`src/rtl/sr_latch_pkg.sv`:
```
// Shared constants for the clocked SR latch bank: conflict-resolution modes
// and the width helper for the glitch-filter counter.
package sr_latch_pkg;

   localparam logic [1:0] MODE_RST_DOM = 2'b00;
   localparam logic [1:0] MODE_SET_DOM = 2'b01;
   localparam logic [1:0] MODE_HOLD    = 2'b10;
   localparam logic [1:0] MODE_TOGGLE  = 2'b11;

   function automatic int clog2(input int value);
      int res;
      int v;
      res = 0;
      v   = value - 1;
      while (v > 0) begin
         res = res + 1;
         v   = v >> 1;
      end
      return res;
   endfunction

   // Counter must hold 0..FILT_CYCLES-1; never narrower than one bit.
   function automatic int filt_width(input int filt_cycles);
      int w;
      w = clog2(filt_cycles + 1);
      return (w < 1) ? 1 : w;
   endfunction

endpackage

```
`src/rtl/sr_latch_bank_if.sv`:
```
// Pin bundle between the top-level wrapper and the latch bank.
// All signals are plain levels: there is no valid/ready handshake here.
interface sr_latch_bank_if #(
   parameter int N_CH = 4
);
   logic            ena;
   logic [N_CH-1:0] s;
   logic [N_CH-1:0] r;
   logic [1:0]      mode;
   logic            clr_conflict;
   logic [N_CH-1:0] q;
   logic [N_CH-1:0] qb;
   logic [N_CH-1:0] changed;
   logic [N_CH-1:0] conflict;

   modport master (
      output ena, s, r, mode, clr_conflict,
      input  q, qb, changed, conflict
   );

   modport slave (
      input  ena, s, r, mode, clr_conflict,
      output q, qb, changed, conflict
   );
endinterface

```
`src/rtl/sr_input_filter.sv`:
```
// Single-bit synchroniser followed by a consecutive-cycle glitch filter.
// The filtered value only moves after FILT_CYCLES agreeing synchronised samples.
module sr_input_filter
   import sr_latch_pkg::*;
#(
   parameter int SYNC_STAGES = 2,
   parameter int FILT_CYCLES = 3
) (
   input  logic clk,
   input  logic rst,
   input  logic din,
   output logic dout
);

   logic [SYNC_STAGES-1:0] sync_q;
   logic                   sync_out;

   always_ff @(posedge clk) begin
      if (rst) begin
         sync_q <= '0;
      end else begin
         sync_q <= {sync_q[SYNC_STAGES-2:0], din};
      end
   end

   assign sync_out = sync_q[SYNC_STAGES-1];

   generate
      if (FILT_CYCLES == 0) begin : g_bypass
         assign dout = sync_out;
      end else begin : g_filter
         localparam int FILT_W = filt_width(FILT_CYCLES);

         logic              filt;
         logic [FILT_W-1:0] cnt;

         // Any return to agreement before the final count discards progress.
         always_ff @(posedge clk) begin
            if (rst) begin
               filt <= 1'b0;
               cnt  <= '0;
            end else if (sync_out == filt) begin
               cnt  <= '0;
            end else if (cnt == FILT_W'(FILT_CYCLES - 1)) begin
               filt <= sync_out;
               cnt  <= '0;
            end else begin
               cnt  <= cnt + FILT_W'(1);
            end
         end

         assign dout = filt;
      end
   endgenerate

endmodule

```
`src/rtl/sr_latch_bank.sv`:
```
// Clocked bank of set/reset latches with per-input synchroniser and glitch
// filter, selectable conflict resolution, change strobes and sticky conflict flags.
module sr_latch_bank
   import sr_latch_pkg::*;
#(
   parameter int N_CH        = 4,
   parameter int SYNC_STAGES = 2,
   parameter int FILT_CYCLES = 3
) (
   input logic            clk,
   input logic            rst,
   sr_latch_bank_if.slave bus
);

   logic [N_CH-1:0] f_s;
   logic [N_CH-1:0] f_r;
   logic [N_CH-1:0] q_r;
   logic [N_CH-1:0] q_next;
   logic [N_CH-1:0] changed_r;
   logic [N_CH-1:0] conflict_r;
   logic [N_CH-1:0] conflict_set;

   genvar gi;
   generate
      for (gi = 0; gi < N_CH; gi++) begin : g_ch
         sr_input_filter #(
            .SYNC_STAGES (SYNC_STAGES),
            .FILT_CYCLES (FILT_CYCLES)
         ) u_filt_s (
            .clk  (clk),
            .rst  (rst),
            .din  (bus.s[gi]),
            .dout (f_s[gi])
         );

         sr_input_filter #(
            .SYNC_STAGES (SYNC_STAGES),
            .FILT_CYCLES (FILT_CYCLES)
         ) u_filt_r (
            .clk  (clk),
            .rst  (rst),
            .din  (bus.r[gi]),
            .dout (f_r[gi])
         );
      end
   endgenerate

   always_comb begin
      q_next = q_r;
      for (int i = 0; i < N_CH; i++) begin
         case ({f_s[i], f_r[i]})
            2'b10:   q_next[i] = 1'b1;
            2'b01:   q_next[i] = 1'b0;
            2'b11: begin
               case (bus.mode)
                  MODE_RST_DOM: q_next[i] = 1'b0;
                  MODE_SET_DOM: q_next[i] = 1'b1;
                  MODE_HOLD:    q_next[i] = q_r[i];
                  default:      q_next[i] = ~q_r[i];
               endcase
            end
            default: q_next[i] = q_r[i];
         endcase
      end
   end

   assign conflict_set = {N_CH{bus.ena}} & f_s & f_r;

   // A new conflict in the same cycle as a clear keeps its flag.
   always_ff @(posedge clk) begin
      if (rst) begin
         q_r        <= '0;
         changed_r  <= '0;
         conflict_r <= '0;
      end else begin
         if (bus.ena) begin
            q_r       <= q_next;
            changed_r <= q_next ^ q_r;
         end else begin
            changed_r <= '0;
         end
         conflict_r <= (conflict_r & ~{N_CH{bus.clr_conflict}}) | conflict_set;
      end
   end

   assign bus.q        = q_r;
   assign bus.qb       = ~q_r;
   assign bus.changed  = changed_r;
   assign bus.conflict = conflict_r;

endmodule

```
`src/flat_wrapper.sv`:
```
// flat-port wrapper written by rule: the top's interface ports become plain ports
module sr_latch_bank_flat import sr_latch_pkg::*;
#(
   parameter int N_CH        = 4,
   parameter int SYNC_STAGES = 2,
   parameter int FILT_CYCLES = 3
)
  (clk, rst, bus_ena, bus_s, bus_r, bus_mode, bus_clr_conflict, bus_q, bus_qb, bus_changed, bus_conflict);
  sr_latch_bank_if #(.N_CH(N_CH)) bus_i ();
  input logic clk;
  input logic rst;
  input wire logic [$bits(bus_i.ena)-1:0] bus_ena;
  input wire logic [$bits(bus_i.s)-1:0] bus_s;
  input wire logic [$bits(bus_i.r)-1:0] bus_r;
  input wire logic [$bits(bus_i.mode)-1:0] bus_mode;
  input wire logic [$bits(bus_i.clr_conflict)-1:0] bus_clr_conflict;
  output wire logic [$bits(bus_i.q)-1:0] bus_q;
  output wire logic [$bits(bus_i.qb)-1:0] bus_qb;
  output wire logic [$bits(bus_i.changed)-1:0] bus_changed;
  output wire logic [$bits(bus_i.conflict)-1:0] bus_conflict;
  assign bus_i.ena = bus_ena;
  assign bus_i.s = bus_s;
  assign bus_i.r = bus_r;
  assign bus_i.mode = bus_mode;
  assign bus_i.clr_conflict = bus_clr_conflict;
  assign bus_q = bus_i.q;
  assign bus_qb = bus_i.qb;
  assign bus_changed = bus_i.changed;
  assign bus_conflict = bus_i.conflict;
  sr_latch_bank #(.N_CH(N_CH), .SYNC_STAGES(SYNC_STAGES), .FILT_CYCLES(FILT_CYCLES)) u_core (.clk(clk), .rst(rst), .bus(bus_i));
endmodule
```
`config.mk`:
```
export PLATFORM = ihp-sg13g2
export DESIGN_NAME = sr_latch_bank_flat
export DESIGN_NICKNAME = d
export VERILOG_FILES = /design/src/rtl/sr_latch_pkg.sv /design/src/rtl/sr_latch_bank_if.sv /design/src/rtl/sr_input_filter.sv /design/src/rtl/sr_latch_bank.sv /design/src/flat_wrapper.sv
export SDC_FILE = /design/constraint.sdc
export NUM_CORES = 1
export LEC_CHECK = 0
export ABC_AREA = 1
export CAP_MARGIN = 20
export CORE_ASPECT_RATIO = 0.6
export CORE_MARGIN = 18
export CORE_UTILIZATION = 40
export DETAILED_ROUTE_END_ITERATION = 8
export DONT_BUFFER_PORTS = 1
export PLACE_DENSITY = 0.63
export SYNTH_ARGS = -nofsm -noshare
export SYNTH_HDL_FRONTEND = slang
export SYNTH_SLANG_ARGS = --single-unit
```
`constraint.sdc`:
```
create_clock -name clk -period 0.8 [get_ports clk]
set_clock_uncertainty 0.15 [all_clocks]
set_input_delay 0.16 -clock clk [delete_from_list [all_inputs] [get_ports clk]]
set_output_delay 0.16 -clock clk [all_outputs]
set_load 0.005 [all_outputs]
```
Word-level counts from Yosys, hierarchy flattened
Cells that the tools add are included.
- output and inout port bits: 16
- bits of input ports: 14
- register bits: 52
- word-level logic and storage cells: 111
- multiplexer cells: 8
- bitwise operators: 20
- eq/ne operators: 30
- reductions and logical operators: 18
- $add $sub $neg: 8
- operators by type and width (kind ; count):
    2-bit == test (second input constant) ; 17
    1-bit case mux with 3 select lines ; 8
    3-bit OR reduction ; 8
    2-bit by 1-bit adder with 2-bit output (second input constant) ; 8
    2-bit AND reduction ; 8
    1-bit inverter ; 13
    4-bit bitwise AND ; 3
    2-bit by 1-bit == test with 1-bit output (second input constant) ; 5
    1-bit == test ; 8
    4-bit inverter ; 2
    4-bit OR ; 1
    4-bit bitwise XOR ; 1
    2-bit zero test ; 1
    2-bit OR reduction ; 1

Longest topological paths before layout
Gate-level depths: netlist of the first run.
- word-level depth: 4
- gate-level depth with buffers: 7
- mapped depth without buffers: 7

Cells and area by module
A second synthesis of the first run with hierarchy kept.
- cell total of the unflattened synthesis: 249
- area total of the unflattened synthesis: 4334.6 sq um
- by module, submodules not included (module ; area each (sq um) ; cells each ; seq. area each (sq um) ; instances):
    sr_input_filter ; 388.3 ; 20 ; 244.9 ; 8
    sr_latch_bank ; 1228.3 ; 89 ; 587.9 ; 1

Least setup slack after synthesis of the first run
Ideal clock, no wire load.
- kind: register to register
- from: register u_core.q_r[3] (netlist: u_core.bus.q[3])
- to: register u_core.changed_r[3] (netlist: u_core.bus.changed[3])
- data arrival time: 0.573 ns
- setup time: 0.120 ns
- data required time: 0.530 ns
- period minus slack after synthesis: 0.844 ns
- slack: -0.044 ns
- path buffers: 0
- stages on the path, launching flop included: 6
- path through: dfrbpq_1 > inv_4 > o21ai_1 > nand2_2 > nand2_1 > nor2b_1
- cells in the longest elaborated chain, start to end: 4
- RTL lines (element ; line ; text):
    start, declared ; sr_latch_bank.sv:17 ; logic [N_CH-1:0] q_r;
    start signal, assigned ; sr_latch_bank.sv:77 ; q_r <= q_next;
    1-bit inverter ; sr_latch_bank.sv:59 ; default: q_next[i] = ~q_r[i];
    1-bit case mux with 3 select lines ; sr_latch_bank.sv:55 ; case (bus.mode)
    1-bit case mux with 3 select lines ; sr_latch_bank.sv:51 ; case ({f_s[i], f_r[i]})
    4-bit bitwise XOR (*) ; sr_latch_bank.sv:78 ; changed_r <= q_next ^ q_r;
    end signal, assigned ; sr_latch_bank.sv:78 ;
    end, declared ; sr_latch_bank.sv:19 ; logic [N_CH-1:0] changed_r;
Mark *: on every way between the ends. The rest lies on a longest branch, timed or not.
A chain may end at the register's enable or synchronous reset.

Final worst setup path of the first run
- from: register u_core.q_r[0] (netlist: u_core.bus.q[0])
- to: output bus_q[0]
- RTL lines (element ; line ; text):
    end, declared ; flat_wrapper.sv:17 ; output wire logic [$bits(bus_i.q)-1:0] bus_q;
No word-level cell between the ends.

==> flow_summary.yaml, run 1 <==
floorplanning:
  die_w_um: 165
  ios: 30
  rows: 20
  die_h_um: 113
  dieArea_mm2: 0.0187
  nWellTaps: 0
  core_area_mm2: 0.00973
  initial_utilization_pct: 41.1
layout:
  diodes: 0
  fillers: 550
  nets: 337
  drive_gt1_share_pct: 21.7
  areaGrowthSynthToFinish_pct: 31.0
yosys:
  synth_seq_cells: 52
  synthesis.area_mm2: 0.00400
  syn_inst: 213
  synthDistinctLibCells: 20
  yosysSeqAreaShare_pct: 63.8
  synth_area_per_cell_um2: 18.8
  yosys_warnings: 1
global_route:
  grt_max_degree: 20
  antenna_found_initial: 0
  gr-total-overflow: 0
  grt_pass1_vias: 1617
  track_usage_pct: 4.67
  grt_pass1_wl_mm: 9.49
placed_design:
  port_buffers: 0
  routabilityCongestion: 0.487
  place_hpwl_mm: 4.32
setup_path:
  startpoint_type: "flip-flop"
  ff2ff_path_depth: 5
  worstPathMaxFanout: 3
  reg2reg_to: "u_core.bus.q[0]"
  end_kind: "output pin"
  worstSetupPathType: "reg2out"
  worst_ep_required_time_ns: 0.49
  r2r-start: "u_core.bus.q[0]"
  arrival_ns: 0.60
  reg2reg_slack_ns: -0.11
pwr:
  ir_drop_uv: 5450
  leakage_nw: 307
  p_per_area_mw_per_mm2: 940
  p_total_w: 0.00492
timing:
  min_period_ns: 0.914
  finalSetupViolations: 22
  max_freq_ghz: 1.09
  finalCritPeriodShare_pct: 114
  worst_pin_slew_ns: 0.141
  slew_violations: 0
  drv_fanout: 0
  holdWs_ns: -0.176
  grt_setup_unrepaired: "true"
  hold_violations: 33
  max_slew_margin_pct: 94.4
  layout_setup_ws_ns: -0.114
route:
  drc: 0
  drt_iter0_markers: 47
  drt-metal2-wl_mm: 2.89
  dr.pass1.iters: 4
  top_layer: "Metal4"
  route.metal4.wl_um: 25
  wire_per_inst_um: 18.3
  vias: 1542
  drt_wl_total_mm: 5.97
  routed_via_density: 4.72
  dr_wl_metal3_mm: 3.06
  ant_nets: 0
clock_network:
  clock_path_buffers: 2
  hold_buffers: 9
  numCtsBuffers: 9
  clkLatencyLatePin_ns: 0.23
  cts.clk_slew.worst_paths_ns: 0.05
  clockRootBuffer: "buf_4"
  htree_levels: 3
  cts_tree: "built"
  cts_sinks: 52
worst_hold_path:
  min_from: "rst"
  hold_class: "in2reg"
  whs_path_depth: 1
  min_to: "u_core.g_ch[3].u_filt_s.sync_q[1]"
outcome:
  status: "complete, but fails checks"
  violations: "negative hold slack, negative setup slack"
job:
  max_cap_violations: 0
## metrics by stage
step / cell area (um^2) / worst slack, ns / setup TNS [ns] / util, % / instances
2_1_floorplan: 4370 / -0.00767 / -0.0152 / - / 264
3_5_place_dp: 4500 / -0.0527 / -0.298 / 46.3 / 287
6_report: 5230 / -0.114 / -1.44 / 53.8 / 327
3_3_place_gp: 4500 / -0.0418 / -0.205 / 46.3 / 287
5_1_grt: 5230 / -0.165 / -3.14 / 53.8 / 327
4_1_cts: 5080 / -0.131 / -1.46 / 52.3 / 319
## cell families (layout without fill, tap and decap cells)
logic type,Yosys count,count (layout),synth area share [%]
AOI/OAI and AO/OA,36,36,8.45
xor gates and xnor gates,9,9,3.27
buffers and inverters,33,96,6.90
DFF,52,52,63.8
other,1,52,0.182
and+or+nand+nor,82,82,17.4
## layout make-up
| type | count | area [um^2] | area share [%] |
|---|---|---|---|
| Sequential cell | 52 | 2570 | 49.2 |
| Tie cell | 52 | 377 | 7.21 |
| Timing Repair Buffer | 53 | 673 | 12.9 |
| Multi-Input combinational cell | 127 | 1240 | 23.7 |
| Inverter | 28 | 203 | 3.88 |
| Clock inverter | 4 | 21.8 | 0.416 |
| Clock buffer | 11 | 145 | 2.77 |
## worst max-delay path, cell delays in order (launching register included)
cell      delay (ns)
dfrbpq_2        0.23
buf_8           0.09
buf_8           0.06
## layout by cell type (no fill, tap or decap), drive strengths merged
master / synthesis / routed
buf: 5 / 55
tiehi: 1 / 52
dfrbpq: 52 / 52
inv: 28 / 32
nand2: 23 / 23
o21ai: 18 / 18
nor2b: 18 / 18
a21oi: 18 / 18
nand3: 16 / 16
nor2: 14 / 14
nor3: 10 / 10
xor2: 9 / 9
dlygate4sd3: 0 / 9
nand2b: 1 / 1
## worst max path at each step
stage	start	end	slack [ns]	cells past startpoint
6_report	u_core.bus.q[0]	bus_q[0]	-0.11	2
3_5_place_dp	u_core.bus.q[0]	u_core.bus.changed[0]	-0.05	5
5_1_grt	u_core.bus.q[0]	u_core.bus.q[0]	-0.17	5
3_3_place_gp	u_core.g_ch[3].u_filt_r.dout	u_core.bus.changed[3]	-0.04	6
4_1_cts	u_core.bus.q[2]	bus_qb[2]	-0.13	3
2_1_floorplan	u_core.bus.q[3]	u_core.bus.changed[3]	-0.008	5
## power breakdown
| group | switching, W | internal (W) |
|---|---|---|
| Sequential | 0.0000260 | 0.00359 |
| Combinational | 0.000133 | 0.000175 |
| Clock | 0.000538 | 0.000457 |
## what timing repair did
item,4_1_cts,5_1_grt
hold endpoints to repair,40,29
setup buffers,8,8
cloned,0,0
endpoints found under the setup margin,28,34
gates resized for setup,36,21
pin swaps,10,17
## synth_stat cells, drive strengths merged
| cell | count | area share, % |
|---|---|---|
| dfrbpq | 52 | 64 |
| inv | 28 | 4.6 |
| nand2 | 23 | 4.5 |
| a21oi | 18 | 4.4 |
| nor2b | 18 | 4.1 |
| o21ai | 18 | 4.1 |
| nand3 | 16 | 3.6 |
| nor2 | 14 | 2.5 |
| nor3 | 10 | 2.3 |
| xor2 | 9 | 3.3 |
| buf | 5 | 2.3 |
| nand2b | 1 | 0.36 |
| tiehi | 1 | 0.18 |
## sequential cells by signal (all words and copies together) (netlist names)
| register | cells |
|---|---|
| u_core.bus.conflict | 4 |
| u_core.g_ch.u_filt_s.g_filter.cnt | 8 |
| u_core.g_ch.u_filt_r.dout | 4 |
| u_core.g_ch.u_filt_s.sync_q | 8 |
| u_core.bus.changed | 4 |
| u_core.g_ch.u_filt_r.sync_q | 8 |
| u_core.g_ch.u_filt_r.g_filter.cnt | 8 |
| u_core.bus.q | 4 |
| u_core.g_ch.u_filt_s.dout | 4 |
## routing by layer
metal   GRT usage (%)  vias up
Metal1              -      895
Metal2           10.1      643
Metal3           8.69        4
Metal4              0        0
Metal5              0        -
(Power assumes the default switching activity.)
==> run 2: changes to the inputs <==
--- a/config.mk
+++ b/config.mk
@@ -7,12 +7,14 @@
 export LEC_CHECK = 0
 export ABC_AREA = 1
 export CAP_MARGIN = 20
+export CELL_PAD_IN_SITES_DETAIL_PLACEMENT = 2
+export CELL_PAD_IN_SITES_GLOBAL_PLACEMENT = 2
 export CORE_ASPECT_RATIO = 0.6
 export CORE_MARGIN = 18
-export CORE_UTILIZATION = 40
+export CORE_UTILIZATION = 38
 export DETAILED_ROUTE_END_ITERATION = 8
 export DONT_BUFFER_PORTS = 1
-export PLACE_DENSITY = 0.63
+export PLACE_DENSITY = 0.81
 export SYNTH_ARGS = -nofsm -noshare
 export SYNTH_HDL_FRONTEND = slang
 export SYNTH_SLANG_ARGS = --single-unit
==> run 2 against run 1 <==
Against the previous run:
- the flow still finishes with violations (negative hold slack, negative setup slack)
- sequential power about the same
- setup slack got worse by 0.045 ns
- clock power is essentially flat
- combinational power rose by 13%
- fmax fell by 4.7%
- largest cell class unchanged
- largest power group unchanged
==> flow_summary.yaml, run 2 (synthesis results as in run 1) <==
placed_design:
  place_area_mm2: 0.00454
  place_hpwl_mm: 5.36
  routabilityCongestion: 0.468
  place_ws_ns: -0.101
  port_buffers: 0
layout:
  mostFrequentLayoutCells: "52 x tiehi, 38 x buf_1, 34 x dfrbpq_1"
  fillers: 606
  layout_commonest_cell: "tiehi"
  final-seq-area_mm2: 0.00258
  multiInputGateArea_mm2: 0.00130
  final_cell_area_mm2: 0.00536
  drive_gt1_share_pct: 26.0
  diodes: 0
  utilization_pct: 53.7
  nets: 347
  areaGrowthSynthToFinish_pct: 34.2
clock_network:
  clockRootBuffer: "buf_4"
  cts_sinks: 52
  clkLatencyLatePin_ns: 0.24
  cts.clk_slew.worst_paths_ns: 0.05
  htree_levels: 3
  cts_tree: "built"
  clock_path_buffers: 2
  numCtsBuffers: 9
  hold_buffers: 9
timing:
  drv_fanout: 0
  finalCritPeriodShare_pct: 120
  setup_tns_ns: -2.59
  finalSetupViolations: 31
  grt_setup_unrepaired: "true"
  min_period_ns: 0.959
  slew_violations: 0
  holdWs_ns: -0.173
  max_slew_margin_pct: 93.2
  hold_violations: 14
  max_freq_ghz: 1.04
  worst_pin_slew_ns: 0.170
  layout_setup_ws_ns: -0.159
route:
  drt_iter0_markers: 88
  dr.pass1.iters: 4
  wire_per_inst_um: 26.5
  ant_nets: 0
  vias: 1745
  drt_wl_total_mm: 8.88
  routed_via_density: 5.21
  drc: 0
setup_path:
  critPathMaxStageDelay_ns: 0.20
  path_buf_inv: 2
  worstPathCellList: "buf_1 -> o21ai_1 -> buf_2 -> a21oi_2 -> nor3_2"
  worstPathMaxFanout: 2
  worst_ep_required_time_ns: 0.75
  startpoint_type: "flip-flop"
  arrival_ns: 0.91
  worstSetupPathType: "reg2reg"
  crit_family: "flip-flops"
  end_kind: "flip-flop"
  cp_slowest_cell: "dfrbpq_2"
  cp_num_cells: 5
  ff2ff_path_depth: 5
pwr:
  leakage_nw: 315
  ir_drop_uv: 8980
  p_per_area_mw_per_mm2: 927
outcome:
  violations: "negative hold slack, negative setup slack"
  status: "complete, but fails checks"
global_route:
  grt_pass1_wl_mm: 12.7
  grt_max_degree: 20
  grt_pass1_vias: 1851
  antenna_found_initial: 0
  gr-total-overflow: 0
  track_usage_pct: 5.96
floorplanning:
  initial_utilization_pct: 40.0
  ios: 30
  rows: 20
  core_area_mm2: 0.00998
  nWellTaps: 0
  die_h_um: 115
  dieArea_mm2: 0.0194
  die_w_um: 168
job:
  max_cap_violations: 0
worst_hold_path:
  whs_path_depth: 1
  hold_class: "in2reg"
-- run 2: cell types whose count changed in the layout (fill, tap and decap cells not counted), moves of 3 or more --
cell      change
a21oi_1       -3
a21oi_2       +3
buf_1        +10
buf_2         -3
dfrbpq_1      -3
dfrbpq_2      +3
nand2_1       -6
nand2_2       +6
nor2_1        -5
nor2_2        +5
-- run 2: what timing repair did --
action,4_1_cts,5_1_grt
endpoints found under the setup margin,31,43
gates resized for setup,39,34
pin swaps,9,24
endpoints found under the hold margin,27,17
setup buffers,12,10
-- run 2: worst paths after layout --
check                                                from                                      end  slack, ns
hold / removal                                        rst        u_core.g_ch[2].u_filt_s.sync_q[1]      -0.17
setup / recovery                          u_core.bus.q[1]                    u_core.bus.changed[1]      -0.16
setup reg to reg                          u_core.bus.q[1]                    u_core.bus.changed[1]      -0.16
hold reg to reg   u_core.g_ch[2].u_filt_s.g_filter.cnt[0]  u_core.g_ch[2].u_filt_s.g_filter.cnt[0]       0.10
-- run 2: stage by stage --
stage	hold WS (ns)	total power (W)	cells
after floorplan	0.0813	0.00380	264
after detailed placement	0.0729	0.00385	292
after global placement	0.0718	0.00384	292
after global routing	-0.189	0.00512	335
after CTS	-0.187	0.00491	326
final	-0.173	0.00497	335
-- run 2: metal layers --
| layer | up-vias | routed length [um] | track usage [%] |
|---|---|---|---|
| Metal5 | - | 0 | 0 |
| Metal4 | 0 | 114 | 0 |
| Metal2 | 814 | 5240 | 15.9 |
| Metal3 | 19 | 3530 | 8.80 |
| Metal1 | 912 | - | - |
-- run 2: layout make-up --
class / count / area share, %
repair buffers: 63 / 13.9
clock inverters: 4 / 0.406
clock buffers: 9 / 2.44
flip-flops and latches: 52 / 48.1
multi-input cells: 127 / 24.2
tie cells: 52 / 7.04
inverters: 28 / 3.82
-- run 2: where the power goes --
| part | switching [W] | internal [W] | total (W) |
|---|---|---|---|
| Sequential | 0.0000286 | 0.00359 | 0.00362 |
| Clock | 0.000576 | 0.000430 | 0.00101 |
| Combinational | 0.000170 | 0.000176 | 0.000347 |
